--- src/rtl/branch_predictor_if.sv ---
// Fetch/execute-side signal bundle for the branch predictor.
// master: pipeline side (drives fetch PC and execute resolution).
// slave : predictor side (drives prediction, redirect and flushes).
interface branch_predictor_if;
    // Fetch-side lookup
    logic [31:0] PCF;
    logic        BP;
    logic [31:0] PredPCF;

    // Execute-side resolution
    logic        BranchE;
    logic        TakenE;
    logic        BPE;
    logic        StallE;
    logic [31:0] PCE;
    logic [31:0] PCPlus4E;
    logic [31:0] PCTargetE;

    // Misprediction recovery
    logic        MispredictE;
    logic [31:0] RedirectPCE;
    logic        FlushD;
    logic        FlushE;

    modport master (
        output PCF, BranchE, TakenE, BPE, StallE, PCE, PCPlus4E, PCTargetE,
        input  BP, PredPCF, MispredictE, RedirectPCE, FlushD, FlushE
    );

    modport slave (
        input  PCF, BranchE, TakenE, BPE, StallE, PCE, PCPlus4E, PCTargetE,
        output BP, PredPCF, MispredictE, RedirectPCE, FlushD, FlushE
    );
endinterface

--- src/rtl/branch_predictor.sv ---
// Dynamic branch predictor: direct-mapped BTB plus 2-bit saturating counters.
// Lookup is combinational on PCF; tables update one edge after a non-stalled
// execute-stage resolution. Misprediction redirect and flushes are
// combinational in the execute cycle.
// Optional feature macro: BP_GSHARE_EN -- when defined, a global history
// register is XORed into the counter index (gshare); the BTB stays indexed
// by the raw PC. When undefined the predictor is plain bimodal.
module branch_predictor #(
    parameter int IDX_W = 6
) (
    input  logic              clk,
    input  logic              reset,
    branch_predictor_if.slave bus
);

    localparam int N     = 1 << IDX_W;
    localparam int TAG_W = 32 - IDX_W - 2;

    typedef logic [IDX_W-1:0] idx_t;
    typedef logic [TAG_W-1:0] tag_t;

    // Prediction tables
    logic        valid_q  [N];
    logic [1:0]  cnt_q    [N];
    tag_t        tag_q    [N];
    logic [31:0] target_q [N];

    // Fetch-side lookup
    idx_t        btb_idx_f;
    idx_t        cnt_idx_f;
    tag_t        tag_f;
    logic        hit_f;

    // Execute-side update
    idx_t        btb_idx_e;
    idx_t        cnt_idx_e;
    tag_t        tag_e;
    logic        resolve_e;
    logic        alloc_e;
    logic [1:0]  cnt_e;
    logic [1:0]  cnt_d;

`ifdef BP_GSHARE_EN
    idx_t        ghr_q;
    idx_t        ghr_d;
`endif

    // The two low PC bits are always zero for aligned instructions.
    logic unused_pc_bits;
    assign unused_pc_bits = ^{bus.PCF[1:0], bus.PCE[1:0]};

    // Split fetch and execute PCs into index/tag; hash the counter index.
    // NOTE: every variable written in an always_comb gets a value on every
    // path (here unconditionally) so no latch can be inferred.
    always_comb begin
        btb_idx_f = bus.PCF[IDX_W+1:2];
        tag_f     = bus.PCF[31:IDX_W+2];
        btb_idx_e = bus.PCE[IDX_W+1:2];
        tag_e     = bus.PCE[31:IDX_W+2];
`ifdef BP_GSHARE_EN
        cnt_idx_f = btb_idx_f ^ ghr_q;
        cnt_idx_e = btb_idx_e ^ ghr_q;
`else
        cnt_idx_f = btb_idx_f;
        cnt_idx_e = btb_idx_e;
`endif
    end

    // Combinational lookup: predict taken only on a tag hit with counter MSB set.
    always_comb begin
        hit_f       = valid_q[btb_idx_f] && (tag_q[btb_idx_f] == tag_f);
        bus.BP      = hit_f && cnt_q[cnt_idx_f][1];
        bus.PredPCF = hit_f ? target_q[btb_idx_f] : 32'h0;
    end

    // Resolution: saturating counter step and BTB allocation on taken.
    always_comb begin
        resolve_e = bus.BranchE && !bus.StallE;
        alloc_e   = resolve_e && bus.TakenE;
        cnt_e     = cnt_q[cnt_idx_e];
        cnt_d     = cnt_e;
        if (bus.TakenE) begin
            if (cnt_e != 2'b11) begin
                cnt_d = cnt_e + 2'd1;
            end
        end else begin
            if (cnt_e != 2'b00) begin
                cnt_d = cnt_e - 2'd1;
            end
        end
    end

    // Misprediction detection and recovery target; silent while stalled or in reset.
    always_comb begin
        bus.MispredictE = !reset && !bus.StallE &&
                          ((bus.BranchE && (bus.BPE ^ bus.TakenE)) ||
                           (!bus.BranchE && bus.BPE));
        bus.RedirectPCE = (bus.BranchE && bus.TakenE) ? bus.PCTargetE : bus.PCPlus4E;
        bus.FlushD      = bus.MispredictE;
        bus.FlushE      = bus.MispredictE;
    end

    // Valid bits and counters: cleared/initialised on reset, written on resolution.
    // NOTE: sequential state uses non-blocking assignments so every flop samples
    // pre-edge values; this is also what makes a same-cycle lookup of the entry
    // being updated return the old contents.
    always_ff @(posedge clk or posedge reset) begin
        if (reset) begin
            for (int i = 0; i < N; i++) begin
                valid_q[i] <= 1'b0;
                cnt_q[i]   <= 2'b01;
            end
        end else if (resolve_e) begin
            cnt_q[cnt_idx_e] <= cnt_d;
            if (bus.TakenE) begin
                valid_q[btb_idx_e] <= 1'b1;
            end
        end
    end

    // BTB tag/target storage, written on taken resolutions only.
    // NOTE: tag and target arrays are deliberately not reset: they are never
    // observed until the matching valid bit is set, so they can map to plain RAM.
    always_ff @(posedge clk) begin
        if (alloc_e) begin
            tag_q[btb_idx_e]    <= tag_e;
            target_q[btb_idx_e] <= bus.PCTargetE;
        end
    end

`ifdef BP_GSHARE_EN
    // Global history: shift in each resolved direction, non-speculatively.
    always_comb begin
        ghr_d = resolve_e ? {ghr_q[IDX_W-2:0], bus.TakenE} : ghr_q;
    end

    // History register with asynchronous clear.
    always_ff @(posedge clk or posedge reset) begin
        if (reset) begin
            ghr_q <= '0;
        end else begin
            ghr_q <= ghr_d;
        end
    end
`endif

endmodule

--- src/flat_wrapper.sv ---
// flat-port wrapper written by rule: the top's interface ports become plain ports
module branch_predictor_flat 
#(
    parameter int IDX_W = 6
)
  (clk, reset, bus_PCF, bus_BranchE, bus_TakenE, bus_BPE, bus_StallE, bus_PCE, bus_PCPlus4E, bus_PCTargetE, bus_BP, bus_PredPCF, bus_MispredictE, bus_RedirectPCE, bus_FlushD, bus_FlushE);
  branch_predictor_if bus_i ();
  input  logic clk;
  input  logic reset;
  input wire logic [$bits(bus_i.PCF)-1:0] bus_PCF;
  input wire logic [$bits(bus_i.BranchE)-1:0] bus_BranchE;
  input wire logic [$bits(bus_i.TakenE)-1:0] bus_TakenE;
  input wire logic [$bits(bus_i.BPE)-1:0] bus_BPE;
  input wire logic [$bits(bus_i.StallE)-1:0] bus_StallE;
  input wire logic [$bits(bus_i.PCE)-1:0] bus_PCE;
  input wire logic [$bits(bus_i.PCPlus4E)-1:0] bus_PCPlus4E;
  input wire logic [$bits(bus_i.PCTargetE)-1:0] bus_PCTargetE;
  output wire logic [$bits(bus_i.BP)-1:0] bus_BP;
  output wire logic [$bits(bus_i.PredPCF)-1:0] bus_PredPCF;
  output wire logic [$bits(bus_i.MispredictE)-1:0] bus_MispredictE;
  output wire logic [$bits(bus_i.RedirectPCE)-1:0] bus_RedirectPCE;
  output wire logic [$bits(bus_i.FlushD)-1:0] bus_FlushD;
  output wire logic [$bits(bus_i.FlushE)-1:0] bus_FlushE;
  assign bus_i.PCF = bus_PCF;
  assign bus_i.BranchE = bus_BranchE;
  assign bus_i.TakenE = bus_TakenE;
  assign bus_i.BPE = bus_BPE;
  assign bus_i.StallE = bus_StallE;
  assign bus_i.PCE = bus_PCE;
  assign bus_i.PCPlus4E = bus_PCPlus4E;
  assign bus_i.PCTargetE = bus_PCTargetE;
  assign bus_BP = bus_i.BP;
  assign bus_PredPCF = bus_i.PredPCF;
  assign bus_MispredictE = bus_i.MispredictE;
  assign bus_RedirectPCE = bus_i.RedirectPCE;
  assign bus_FlushD = bus_i.FlushD;
  assign bus_FlushE = bus_i.FlushE;
  branch_predictor #(.IDX_W(IDX_W)) u_core (.clk(clk), .reset(reset), .bus(bus_i));
endmodule
--- config.mk ---
export PLATFORM = asap7
export DESIGN_NAME = branch_predictor_flat
export DESIGN_NICKNAME = d
export VERILOG_FILES = /design/src/rtl/branch_predictor_if.sv /design/src/rtl/branch_predictor.sv /design/src/flat_wrapper.sv
export SDC_FILE = /design/constraint.sdc
export NUM_CORES = 2
export LEC_CHECK = 0
export ABC_AREA = 1
export BUFFER_PORTS_ARGS = -buffer_cell BUFx2_ASAP7_75t_R
export CAP_MARGIN = 20
export CORE_MARGIN = 2
export CORE_UTILIZATION = 28
export CORNER = TC
export CTS_CLUSTER_SIZE = 12
export DETAILED_ROUTE_END_ITERATION = 7
export GPL_TIMING_DRIVEN = 0
export HOLD_SLACK_MARGIN = 5.0
export PLACE_DENSITY = 0.4
export SKIP_LAST_GASP = 1
export SLEW_MARGIN = 15
export SYNTH_ARGS = -nofsm -noshare
export SYNTH_HDL_FRONTEND = slang
export SYNTH_SLANG_ARGS = --single-unit
--- constraint.sdc ---
# times in ps, capacitances in fF
create_clock -name clk -period 1550 [get_ports clk]
set_input_delay 232.5 -clock clk [delete_from_list [all_inputs] [get_ports clk]]
set_output_delay 232.5 -clock clk [all_outputs]
set_load 5 [all_outputs]
--- asap7_excerpts/config.mk ---
# Some lines of asap7/config.mk
# A value set with ?= is a default, which the design's own settings replace.
export DONT_USE_CELLS          = *x1p*_ASAP7* *xp*_ASAP7*
export DONT_USE_CELLS          += SDF* ICG*
export PLACE_DENSITY ?= 0.60
export MIN_ROUTING_LAYER       ?= M2
export MIN_CLK_ROUTING_LAYER   ?= M4
export MAX_ROUTING_LAYER       ?= M7
--- asap7_excerpts/tech.lef ---
# Some lines of asap7/lef/asap7_tech_1x_201209.lef
LAYER M2
  TYPE ROUTING ;
  DIRECTION HORIZONTAL ;
  WIDTH 0.018 ;
  PITCH 0.045 0.036 ;
END M2
LAYER M3
  TYPE ROUTING ;
  DIRECTION VERTICAL ;
  PITCH 0.036 ;
  WIDTH 0.018 ;
END M3
LAYER M4
  TYPE ROUTING ;
  DIRECTION HORIZONTAL ;
  PITCH 0.048 ;
  WIDTH 0.024 ;
END M4
LAYER M5
  TYPE ROUTING ;
  DIRECTION VERTICAL ;
  PITCH 0.048 ;
  WIDTH 0.024 ;
END M5
LAYER M6
  TYPE ROUTING ;
  DIRECTION HORIZONTAL ;
  PITCH 0.064 ;
  WIDTH 0.032 ;
END M6
LAYER M7
  TYPE ROUTING ;
  DIRECTION VERTICAL ;
  PITCH 0.064 ;
  WIDTH 0.032 ;
  TYPE ROUTING ;
  DIRECTION VERTICAL ;
END M7
# Some lines of asap7/lef/asap7sc7p5t_28_R_1x_220121a.lef
SITE asap7sc7p5t
  CLASS CORE ;
  SIZE 0.054 BY 0.270 ;
END asap7sc7p5t
--- asap7_excerpts/setRC.tcl ---
# Some lines of asap7/setRC.tcl
# kohm/um and fF/um, for estimates until the routed wires are extracted.
set_layer_rc -layer M2 -resistance 4.62311E-02 -capacitance 1.84542E-01
set_layer_rc -layer M3 -resistance 3.63251E-02 -capacitance 1.53955E-01
set_layer_rc -layer M4 -resistance 2.03083E-02 -capacitance 1.89434E-01
set_layer_rc -layer M5 -resistance 1.93005E-02 -capacitance 1.71593E-01
set_layer_rc -layer M6 -resistance 1.18619E-02 -capacitance 1.76146E-01
set_layer_rc -layer M7 -resistance 1.25311E-02 -capacitance 1.47030E-01
set_wire_rc -signal -resistance 3.23151E-02 -capacitance 1.73323E-01
set_wire_rc -clock -resistance 5.13971E-02 -capacitance 1.44549E-01
--- asap7_excerpts/cells.lib ---
/* Parts of the Liberty data used for synthesis and timing (excerpt, values as in the source). It
   holds, for a selection of cell families, the type with the most instances after synthesis. Some
   cells of the worst setup path after synthesis are included. Some of that path's arcs have their
   delay table, with only the index points near the path's slews and loads. Of an arc's conditions,
   only those that set its delay on the path are kept. All files have the units and conditions of
   the first. Other cells, attributes and tables are omitted. */
/* asap7/lib/NLDM/asap7sc7p5t_AO_RVT_TT_nldm_211120.lib.gz */
library (asap7sc7p5t_AO_RVT_TT_nldm_211120) {
  delay_model : table_lookup;
  capacitive_load_unit (1,ff);
  leakage_power_unit : "1pW";
  time_unit : "1ps";
  voltage_unit : "1V";
  nom_temperature : 25;
  nom_voltage : 0.7;
  operating_conditions (PVT_0P7V_25C) {
    process : 1;
    temperature : 25;
    voltage : 0.7;
  }
  lu_table_template (delay_template_7x7_x1) {
    variable_1 : input_net_transition;
    variable_2 : total_output_net_capacitance;
  }
  cell (AO21x1_ASAP7_75t_R) {
    area : 0.08748;
    leakage_power () {
      value : 121.333;
    }
    pin (Y) {
      direction : output;
      function : "(A1 * A2) + (B)";
      max_capacitance : 46.08;
    }
    pin (A1) {
      direction : input;
      capacitance : 0.556025;
    }
    pin (A2) {
      direction : input;
      capacitance : 0.57002;
    }
    pin (B) {
      direction : input;
      capacitance : 0.570737;
    }
  }
  cell (AOI21x1_ASAP7_75t_R) {
    area : 0.11664;
    pin (Y) {
      direction : output;
      function : "(!A1 * !B) + (!A2 * !B)";
      max_capacitance : 23.04;
      timing () {
        related_pin : "A2";
        timing_sense : negative_unate;
        timing_type : combinational;
        cell_rise (delay_template_7x7_x1) {
          index_1 ("10, 20, 40");
          index_2 ("0.72, 1.44, 2.88");
          values ( \
            "11.6247, 14.4887, 20.0967", \
            "14.1163, 17.1697, 22.8172", \
            "17.6764, 21.3561, 27.8388" \
          );
        }
      }
    }
    pin (A1) {
      direction : input;
      capacitance : 1.11252;
    }
    pin (A2) {
      direction : input;
      capacitance : 0.963289;
    }
    pin (B) {
      direction : input;
      capacitance : 1.13437;
    }
  }
}
/* asap7/lib/NLDM/asap7sc7p5t_INVBUF_RVT_TT_nldm_220122.lib.gz */
library (asap7sc7p5t_INVBUF_RVT_TT_nldm_211120) {
  lu_table_template (delay_template_7x7_x1) {
    variable_1 : input_net_transition;
    variable_2 : total_output_net_capacitance;
  }
  cell (BUFx2_ASAP7_75t_R) {
    area : 0.0729;
    leakage_power () {
      value : 136.426;
    }
    pin (Y) {
      direction : output;
      function : "A";
      max_capacitance : 92.16;
    }
    pin (A) {
      direction : input;
      capacitance : 0.534279;
    }
  }
  cell (BUFx3_ASAP7_75t_R) {
    area : 0.08748;
    pin (Y) {
      direction : output;
      function : "A";
      max_capacitance : 92.16;
      timing () {
        related_pin : "A";
        timing_sense : positive_unate;
        timing_type : combinational;
        cell_fall (delay_template_7x7_x1) {
          index_1 ("10, 20");
          index_2 ("2.88, 5.76, 11.52");
          values ( \
            "20.5664, 24.3236, 30.9962", \
            "24.2364, 27.9728, 34.4761" \
          );
        }
      }
    }
    pin (A) {
      direction : input;
      capacitance : 0.62959;
    }
  }
}
/* asap7/lib/NLDM/asap7sc7p5t_OA_RVT_TT_nldm_211120.lib.gz */
library (asap7sc7p5t_OA_RVT_TT_nldm_211120) {
  lu_table_template (delay_template_7x7_x1) {
    variable_1 : input_net_transition;
    variable_2 : total_output_net_capacitance;
  }
  cell (OAI21x1_ASAP7_75t_R) {
    area : 0.11664;
    leakage_power () {
      value : 140.085;
    }
    pin (Y) {
      direction : output;
      function : "(!A1 * !A2) + (!B)";
      max_capacitance : 46.08;
      timing () {
        related_pin : "A1";
        timing_sense : negative_unate;
        timing_type : combinational;
        cell_fall (delay_template_7x7_x1) {
          index_1 ("10, 20");
          index_2 ("0.72, 1.44, 2.88");
          values ( \
            "8.78214, 10.9496, 15.1471", \
            "10.4612, 12.9974, 17.48" \
          );
        }
      }
      timing () {
        related_pin : "B";
        timing_sense : negative_unate;
        timing_type : combinational;
        when : "(!A1 * A2)";
        cell_fall (delay_template_7x7_x1) {
          index_1 ("20, 40");
          index_2 ("0.72, 1.44");
          values ( \
            "12.418, 15.0063", \
            "15.9785, 19.4435" \
          );
        }
      }
    }
    pin (A1) {
      direction : input;
      capacitance : 1.1124;
    }
    pin (A2) {
      direction : input;
      capacitance : 0.952497;
    }
    pin (B) {
      direction : input;
      capacitance : 1.25069;
    }
  }
}
/* asap7/lib/NLDM/asap7sc7p5t_SEQ_RVT_TT_nldm_220123.lib */
library (asap7sc7p5t_SEQ_RVT_TT_nldm_220123) {
  cell (DFFHQNx1_ASAP7_75t_R) {
    area : 0.2916;
    leakage_power () {
      value : 229.737;
    }
    pin (QN) {
      direction : output;
      function : "IQN";
      max_capacitance : 46.08;
    }
    pin (CLK) {
      direction : input;
      capacitance : 0.474736;
    }
    pin (D) {
      direction : input;
      capacitance : 0.558822;
    }
    ff (IQN,IQNN) {
      clocked_on : "CLK";
      next_state : "!D";
    }
  }
}
/* asap7/lib/NLDM/asap7sc7p5t_SIMPLE_RVT_TT_nldm_211120.lib.gz */
library (asap7sc7p5t_SIMPLE_RVT_TT_nldm_211120) {
  lu_table_template (delay_template_7x7_x1) {
    variable_1 : input_net_transition;
    variable_2 : total_output_net_capacitance;
  }
  cell (NAND2x1_ASAP7_75t_R) {
    area : 0.08748;
    pin (Y) {
      direction : output;
      function : "(!A) + (!B)";
      max_capacitance : 46.08;
      timing () {
        related_pin : "B";
        timing_sense : negative_unate;
        timing_type : combinational;
        cell_rise (delay_template_7x7_x1) {
          index_1 ("10, 20, 40");
          index_2 ("0.72, 1.44, 2.88");
          values ( \
            "10.162, 13.1686, 19.0423", \
            "13.3084, 16.7799, 22.6515", \
            "17.7759, 22.5123, 29.8862" \
          );
        }
      }
    }
    pin (A) {
      direction : input;
      capacitance : 0.990183;
    }
    pin (B) {
      direction : input;
      capacitance : 0.990331;
    }
  }
  cell (NOR2x1_ASAP7_75t_R) {
    area : 0.08748;
    leakage_power () {
      value : 82.0628;
    }
    pin (Y) {
      direction : output;
      function : "(!A * !B)";
      max_capacitance : 46.08;
      timing () {
        related_pin : "A";
        timing_sense : negative_unate;
        timing_type : combinational;
        cell_fall (delay_template_7x7_x1) {
          index_1 ("10, 20");
          index_2 ("0.72, 1.44, 2.88");
          values ( \
            "10.4794, 12.9493, 17.715", \
            "13.661, 16.4268, 21.2972" \
          );
        }
      }
    }
    pin (A) {
      direction : input;
      capacitance : 1.00136;
    }
    pin (B) {
      direction : input;
      capacitance : 1.01718;
    }
  }
  cell (NOR3x1_ASAP7_75t_R) {
    area : 0.16038;
    pin (Y) {
      direction : output;
      function : "(!A * !B * !C)";
      max_capacitance : 46.08;
      timing () {
        related_pin : "A";
        timing_sense : negative_unate;
        timing_type : combinational;
        cell_fall (delay_template_7x7_x1) {
          index_1 ("10, 20");
          index_2 ("1.44, 2.88");
          values ( \
            "12.7289, 17.6523", \
            "16.1143, 21.1043" \
          );
        }
      }
    }
    pin (A) {
      direction : input;
      capacitance : 1.31584;
    }
    pin (B) {
      direction : input;
      capacitance : 1.27821;
    }
    pin (C) {
      direction : input;
      capacitance : 1.2352;
    }
  }
}
# Yosys cells after proc, flatten, opt, wreduce, memory -nomap -nowiden

Memory sizes are Yosys's and may differ from the RTL's.
Cells that the tools add are included.

Bits in registers: 192
Latch bits: 0
Memory bits (writable): 3584
Memory bits (read-only): 0
Bits of input ports: 134
Output and inout bits: 68
Word-level logic and storage cells: 178
Memories kept: 2

Add/sub/neg operators: 2
$mul: 0
Divide/modulo/power cells: 0
Magnitude comparators: 3
Equal/unequal tests: 2
Shift-type cells: 0
Muxes and demuxes: 21
Bitwise gates (word level): 4
Reductions and logical operators: 16

Memories:

| memory          | depth | bits a word | read ports | clocked after memory_dff | write ports | line                   | RTL |
|---|---|---|---|---|---|---|---|
| u_core.target_q | 64    | 32          | 1          | 0                        | 1           | branch_predictor.sv:26 | `logic [31:0] target_q [N];` |
| u_core.tag_q    | 64    | 24          | 1          | 0                        | 1           | branch_predictor.sv:25 | `tag_t tag_q [N];` |

Operators by type and width:

| operator                                                                     | count |
|---|---|
| 128-bit bitwise mux                                                          | 1 |
| 32-bit two-way mux                                                           | 2 |
| 64-bit bitwise OR                                                            | 1 |
| 2-bit binary-select mux with 6-bit select                                    | 2 |
| 24-bit == test                                                               | 1 |
| 2-bit two-way mux                                                            | 8 |
| 7-bit >= comparator, second input constant                                   | 2 |
| 6-bit NOT with 7-bit output                                                  | 2 |
| 2-bit demux with 6-bit select                                                | 1 |
| 1-bit logical AND                                                            | 10 |
| 7-bit by 1-bit less-than comparator with 1-bit output, second input constant | 1 |
| 1-bit binary-select mux with 6-bit select                                    | 1 |
| 1-bit demux with 6-bit select                                                | 1 |
| 1-bit two-way mux                                                            | 5 |
| 1-bit logical NOT                                                            | 3 |
| 2-bit by 1-bit adder with 2-bit output, second input constant                | 1 |
| 2-bit inequality test, second input constant                                 | 1 |
| 2-bit AND reduction                                                          | 1 |
| 2-bit nonzero test                                                           | 1 |
| 2-bit by 1-bit subtractor with 2-bit output, second input constant           | 1 |
| 1-bit logical OR                                                             | 1 |
| 1-bit bitwise XOR                                                            | 1 |

# Longest topological paths before layout

Depth in word-level cells: 8
Gate-level depth with buffers: 20
Mapped depth without buffers: 16

# Worst setup path after synthesis

Ideal clock, no wire load.

Path kind: input port to output port
Start point: input port bus_PCF[2]
End point: output port bus_PredPCF[10]
Arrival time: 582.1 ps
Data required time: 1317.5 ps
Setup slack: 735.4 ps
Stages on the path: 17
Buffers on the path: 5
Cell sequence: BUFx6f -> BUFx3 -> BUFx3 -> BUFx6f -> AOI21x1 -> OAI21x1 -> AOI21x1 -> NOR3x1 -> NOR2x1 -> OAI21x1 -> AOI21x1 -> NOR2x1 -> NAND2x1 -> NOR3x1 -> NAND2x2 -> BUFx12f -> NOR3x2

Cells in the longest elaborated chain, start to end: 6
Elaborated cells on any way between the ends: 9
Classes of those cells: eq/ne: 1; mux: 4; bitwise: 1; reduce/logical: 1; memory: 2

Ends and longest elaborated chain:

| item                                                            | line                   | RTL |
|---|---|---|
| from (decl)                                                     | flat_wrapper.sv:10     | `input wire logic [$bits(bus_i.PCF)-1:0] bus_PCF;` |
| branches (longest 5 deep; another with memory read 64 x 24 bit) | --                     |  |
| 32-bit two-way mux (*)                                          | branch_predictor.sv:73 | `bus.PredPCF = hit_f ? target_q[btb_idx_f] : 32'h0;` |
| to (decl)                                                       | flat_wrapper.sv:19     | `output wire logic [$bits(bus_i.PredPCF)-1:0] bus_PredPCF;` |

Every way passes the cells marked *. The select of a mux whose other input is x is not followed.

# Worst setup path in the final report

Start point: input port bus_PCF[4]
End point: output port bus_PredPCF[19]

The elaborated chain is that of the path after synthesis.

# Use of the excerpt's cells after synthesis

Instances and area:

| library cell     | count | area (um2) |
|---|---|---|
| AO21x1           | 6086  | 532.403 |
| NOR2x1           | 4272  | 373.715 |
| DFFHQNx1         | 3584  | 1045.094 |
| BUFx2            | 1775  | 129.398 |
| OAI21x1          | 977   | 113.957 |
| NAND2x1          | 802   | 70.159 |
| AOI21x1          | 745   | 86.897 |
| BUFx3            | 167   | 14.609 |
| NOR3x1           | 8     | 1.283 |
| other types (29) | 2554  | 287.445 |
| total            | 20970 | 2654.960 |

# Slew, load and delay along the worst setup path after synthesis

Ideal clock, no wire load.

Path kind: input port to output port
Input arrival: 232.5 ps

Arc by arc:

| library cell | timing arc | edges      | input slew (ps) | fanout | load (fF) | arc delay (ps) |
|---|---|---|---|---|---|---|
| BUFx6f       | A->Y       | fall->fall | 0.0             | 7      | 8.21      | 17.9 |
| BUFx3        | A->Y       | fall->fall | 14.0            | 10     | 5.61      | 25.6 |
| BUFx3        | A->Y       | fall->fall | 17.2            | 10     | 9.21      | 30.9 |
| BUFx6f       | A->Y       | fall->fall | 25.0            | 10     | 10.71     | 28.3 |
| AOI21x1      | B->Y       | fall->rise | 17.1            | 1      | 1.25      | 16.2 |
| OAI21x1      | B->Y       | rise->fall | 20.6            | 1      | 1.11      | 14.0 |
| AOI21x1      | A1->Y      | fall->rise | 15.3            | 1      | 1.23      | 14.4 |
| NOR3x1       | B->Y       | rise->fall | 23.0            | 2      | 1.97      | 20.8 |
| NOR2x1       | B->Y       | fall->rise | 26.5            | 1      | 1.11      | 15.5 |
| OAI21x1      | A1->Y      | rise->fall | 18.8            | 1      | 0.96      | 11.1 |
| AOI21x1      | A2->Y      | fall->rise | 19.1            | 1      | 0.96      | 14.9 |
| NOR2x1       | A->Y       | rise->fall | 17.2            | 1      | 0.99      | 13.8 |
| NAND2x1      | B->Y       | fall->rise | 14.1            | 1      | 1.32      | 14.1 |
| NOR3x1       | A->Y       | rise->fall | 19.2            | 1      | 1.85      | 17.2 |
| NAND2x2      | A->Y       | fall->rise | 23.9            | 6      | 10.98     | 36.4 |
| BUFx12f      | A->Y       | rise->rise | 56.0            | 10     | 26.63     | 36.3 |
| NOR3x2       | A->Y       | rise->fall | 27.2            | 1      | 5.00      | 22.3 |

Arrival time: 582.1 ps
Data required time: 1317.5 ps
Setup slack: 735.4 ps

==> impl_metrics.env <==
export IMPL_status="finished clean"
export IMPL_drt_first_iter_violations=5452
export IMPL_dr_pass1_iters=6
export IMPL_hold_violations=0
export IMPL_syn_area_um2=2650
export IMPL_synthToLayoutAreaGrowth_pct=8.35
export IMPL_cp_start_kind="primary input"
export IMPL_setup_violations=0
export IMPL_worst_hold_slack_ps=55.8
export IMPL_cts_buffers=352
export IMPL_cts_resized=0
export IMPL_synth_xor_area_share_pct=0
export IMPL_ant_nets=0
export IMPL_cp_arrival_ps=999
export IMPL_rows=360
export IMPL_worst_pin_slew_ps=263
export IMPL_crit_chain="BUFx2, INVx1, BUFx2, BUFx3, BUFx2, BUFx2, BUFx2, BUFx2, AO21x1, AND3x1, OAI21x1, AOI22x1, NOR3x2, BUFx2"
export IMPL_drive_gt1_share_pct=15.9
export IMPL_synth_area_leaders="DFFHQNx1 (39%), AO21x1 (20%), NOR2x1 (14%), BUFx2 (4.9%), OAI21x1 (4.3%)"
export IMPL_routed_wl_mm=183
export IMPL_synth_ff_type="DFFHQNx1"
export IMPL_synth_avg_cell_area_um2=0.127
export IMPL_die_w_um=101
export IMPL_synth_comb_area_leader="compound AO/OA/AOI/OAI gates"
export IMPL_hold_path_class="flop to flop"
export IMPL_dp_slack_ps=359
export IMPL_grt_pass1_vias=175000
export IMPL_fmax_mhz=812
export IMPL_clockBufferDepth=4
export IMPL_synthAdderAreaFrac_pct=0
export IMPL_synth_most_common_cell="AO21x1"
export IMPL_grtUsageTotal_pct=20.2
export IMPL_crit_buf_inv=9
export IMPL_cts_hold_buf=0
export IMPL_ys_async_sr_fraction_pct=5.08
export IMPL_avgRoutedWirePerCell_um=7.96
export IMPL_fin_setup_tns_ps=0
export IMPL_cap_violations=0
export IMPL_skew_ps=20.4
export IMPL_yosysWarnings=1
export IMPL_cts_max_level=5
export IMPL_grt_remaining_overflow=0
export IMPL_synth_top_area_share_pct=39.4
export IMPL_portBuffers=135
export IMPL_cpMostUsedCell="BUFx2"
export IMPL_die_area_um2=10300
export IMPL_cp_end_kind="primary output"
export IMPL_cts_tree="done"
export IMPL_synth_simple_area_share_pct=19.3
export IMPL_antenna_cells=0
export IMPL_cellPowerDensity_nw_per_um2=2930
export IMPL_initial_core_util_pct=28.1
export IMPL_final_period_utilization_pct=79.4
export IMPL_insertion_delay_ps=166
export IMPL_place_congestion=0.718
export IMPL_p_leak_nw=2460
export IMPL_core_area_um2=9460
export IMPL_ys_top_cells_by_count="AO21x1 (6086), NOR2x1 (4272), DFFHQNx1 (3584)"
export IMPL_slew_viol_final=0
export IMPL_synth_compound_area_share_pct=31.0
export IMPL_die_h_um=101
export IMPL_fin_crit_ps=1231
export IMPL_clk_pin_slew_ps=12
export IMPL_ys_seq_area_share_pct=42.1
export IMPL_r2r_slack_ps=1137
export IMPL_synthCells=21000
export IMPL_clock_sinks=3776
export IMPL_nets=21800
export IMPL_hpwl_mm=130
export IMPL_critPathMaxStageDelay_ps=69
export IMPL_slowest_stage="BUFx2"
export IMPL_crit_fanout=10
export IMPL_synth_distinct_cells=38
export IMPL_rsz0062_at_grt="no"
export IMPL_criticalPathCategory="primary input to primary output"
export IMPL_grt_start_max_net_pins=41
export IMPL_crit_family="buffers and inverters"
export IMPL_num_vias=247000
export IMPL_worst_slack_ps=319
export IMPL_yosys_register_bits=3776
export IMPL_crit_required_ps=1318
export IMPL_grt_pass1_wl_mm=214
export IMPL_max_slew_margin_pct=17.8
export IMPL_io_pins=202
export IMPL_post_cts_setup_buffers=0
export IMPL_ir_drop_mv=1.49
export IMPL_synth_top_area_cell="DFFHQNx1"
export IMPL_root_buffer="BUFx24"
export IMPL_route_detailed_drc=0
export IMPL_vias_per_cell=10.7
-- cell families (layout without fill, tap and decap cells) --
logic type | count (synthesis) | in the layout
compound gates | 8563 | 8563
buf+inv | 2908 | 3453
simple gates | 5722 | 5722
other cells | 1 | 192
flops | 3776 | 3776
-- cells in the final DEF (no fill, tap or decap), types with 57 or more instances in the layout --
master	count
AOI21x1	745
NAND3x1	80
AO32x1	57
AO21x1	6086
NOR2x1	4272
AND2x2	57
TIEHIx1	192
AND3x1	215
DFFHQNx1	3584
AOI211x1	136
INVx1	812
NAND2x1	802
BUFx24	363
OAI21x1	977
OR2x2	210
DFFASRHQNx1	192
OA21x2	496
BUFx2	1937
BUFx3	167
-- final cells by class --
class                      count  area (um^2)
tie                          192         8.40
buffer                      2093          164
clock buffer                 385          159
sequential                  3776         1120
fill                       44000         6580
clock inverter                20         5.99
multi-input combinational  14300         1340
timing repair buffer         140         12.0
inverter                     815         35.8
tap                         1263         36.8
-- metrics by stage --
| step | power, mW | area (um^2) | utilization (%) | cells |
|---|---|---|---|---|
| after floorplan | 4.42 | 2660 | - | 21200 |
| after global placement | 4.84 | 2710 | 28.7 | 22600 |
| after detailed placement | 4.84 | 2710 | 28.7 | 22600 |
| after CTS | 8.34 | 2880 | 30.4 | 23000 |
| after global routing | 8.50 | 2880 | 30.4 | 23000 |
| final | 8.44 | 2880 | 30.4 | 23000 |
-- registers in the layout (all words and copies together), names as in the netlist --
| signal | flops |
|---|---|
| u_core.target_q | 2048 |
| u_core.tag_q | 1536 |
| u_core.cnt_q | 128 |
| u_core.valid_q | 64 |
-- report_power, final --
| group | leakage, nW | switching, mW | total, mW | internal (mW) |
|---|---|---|---|---|
| Clock | 264 | 1.28 | 3.61 | 2.33 |
| Combinational | 1390 | 0.843 | 1.38 | 0.535 |
| Sequential | 808 | 0.200 | 3.45 | 3.25 |
-- per-layer routing --
metal / wire [um] / up-vias / global-route usage, %
M6: 67 / 16 / 0
M4: 25800 / 3845 / 11.0
M2: 61100 / 147000 / 40.4
M3: 83200 / 25600 / 39.5
M1: - / 70500 / -
M7: 25 / - / 0
M5: 12500 / 107 / 8.31
-- final timing paths --
| check | endpoint | from | cells past startpoint |
|---|---|---|---|
| max | bus_PredPCF[19] | bus_PCF[4] | 14 |
| min | u_core.valid_q[13] | u_core.valid_q[13] | 1 |
| max reg2reg | u_core.cnt_q[122] | u_core.cnt_q[55] | 11 |
| min reg2reg | u_core.valid_q[13] | u_core.valid_q[13] | 1 |
| max in group asynchronous | u_core.valid_q[60] | reset | 4 |
| min in group asynchronous | u_core.cnt_q[99] | reset | 2 |
No activity file was read; power rests on OpenSTA's default activity.
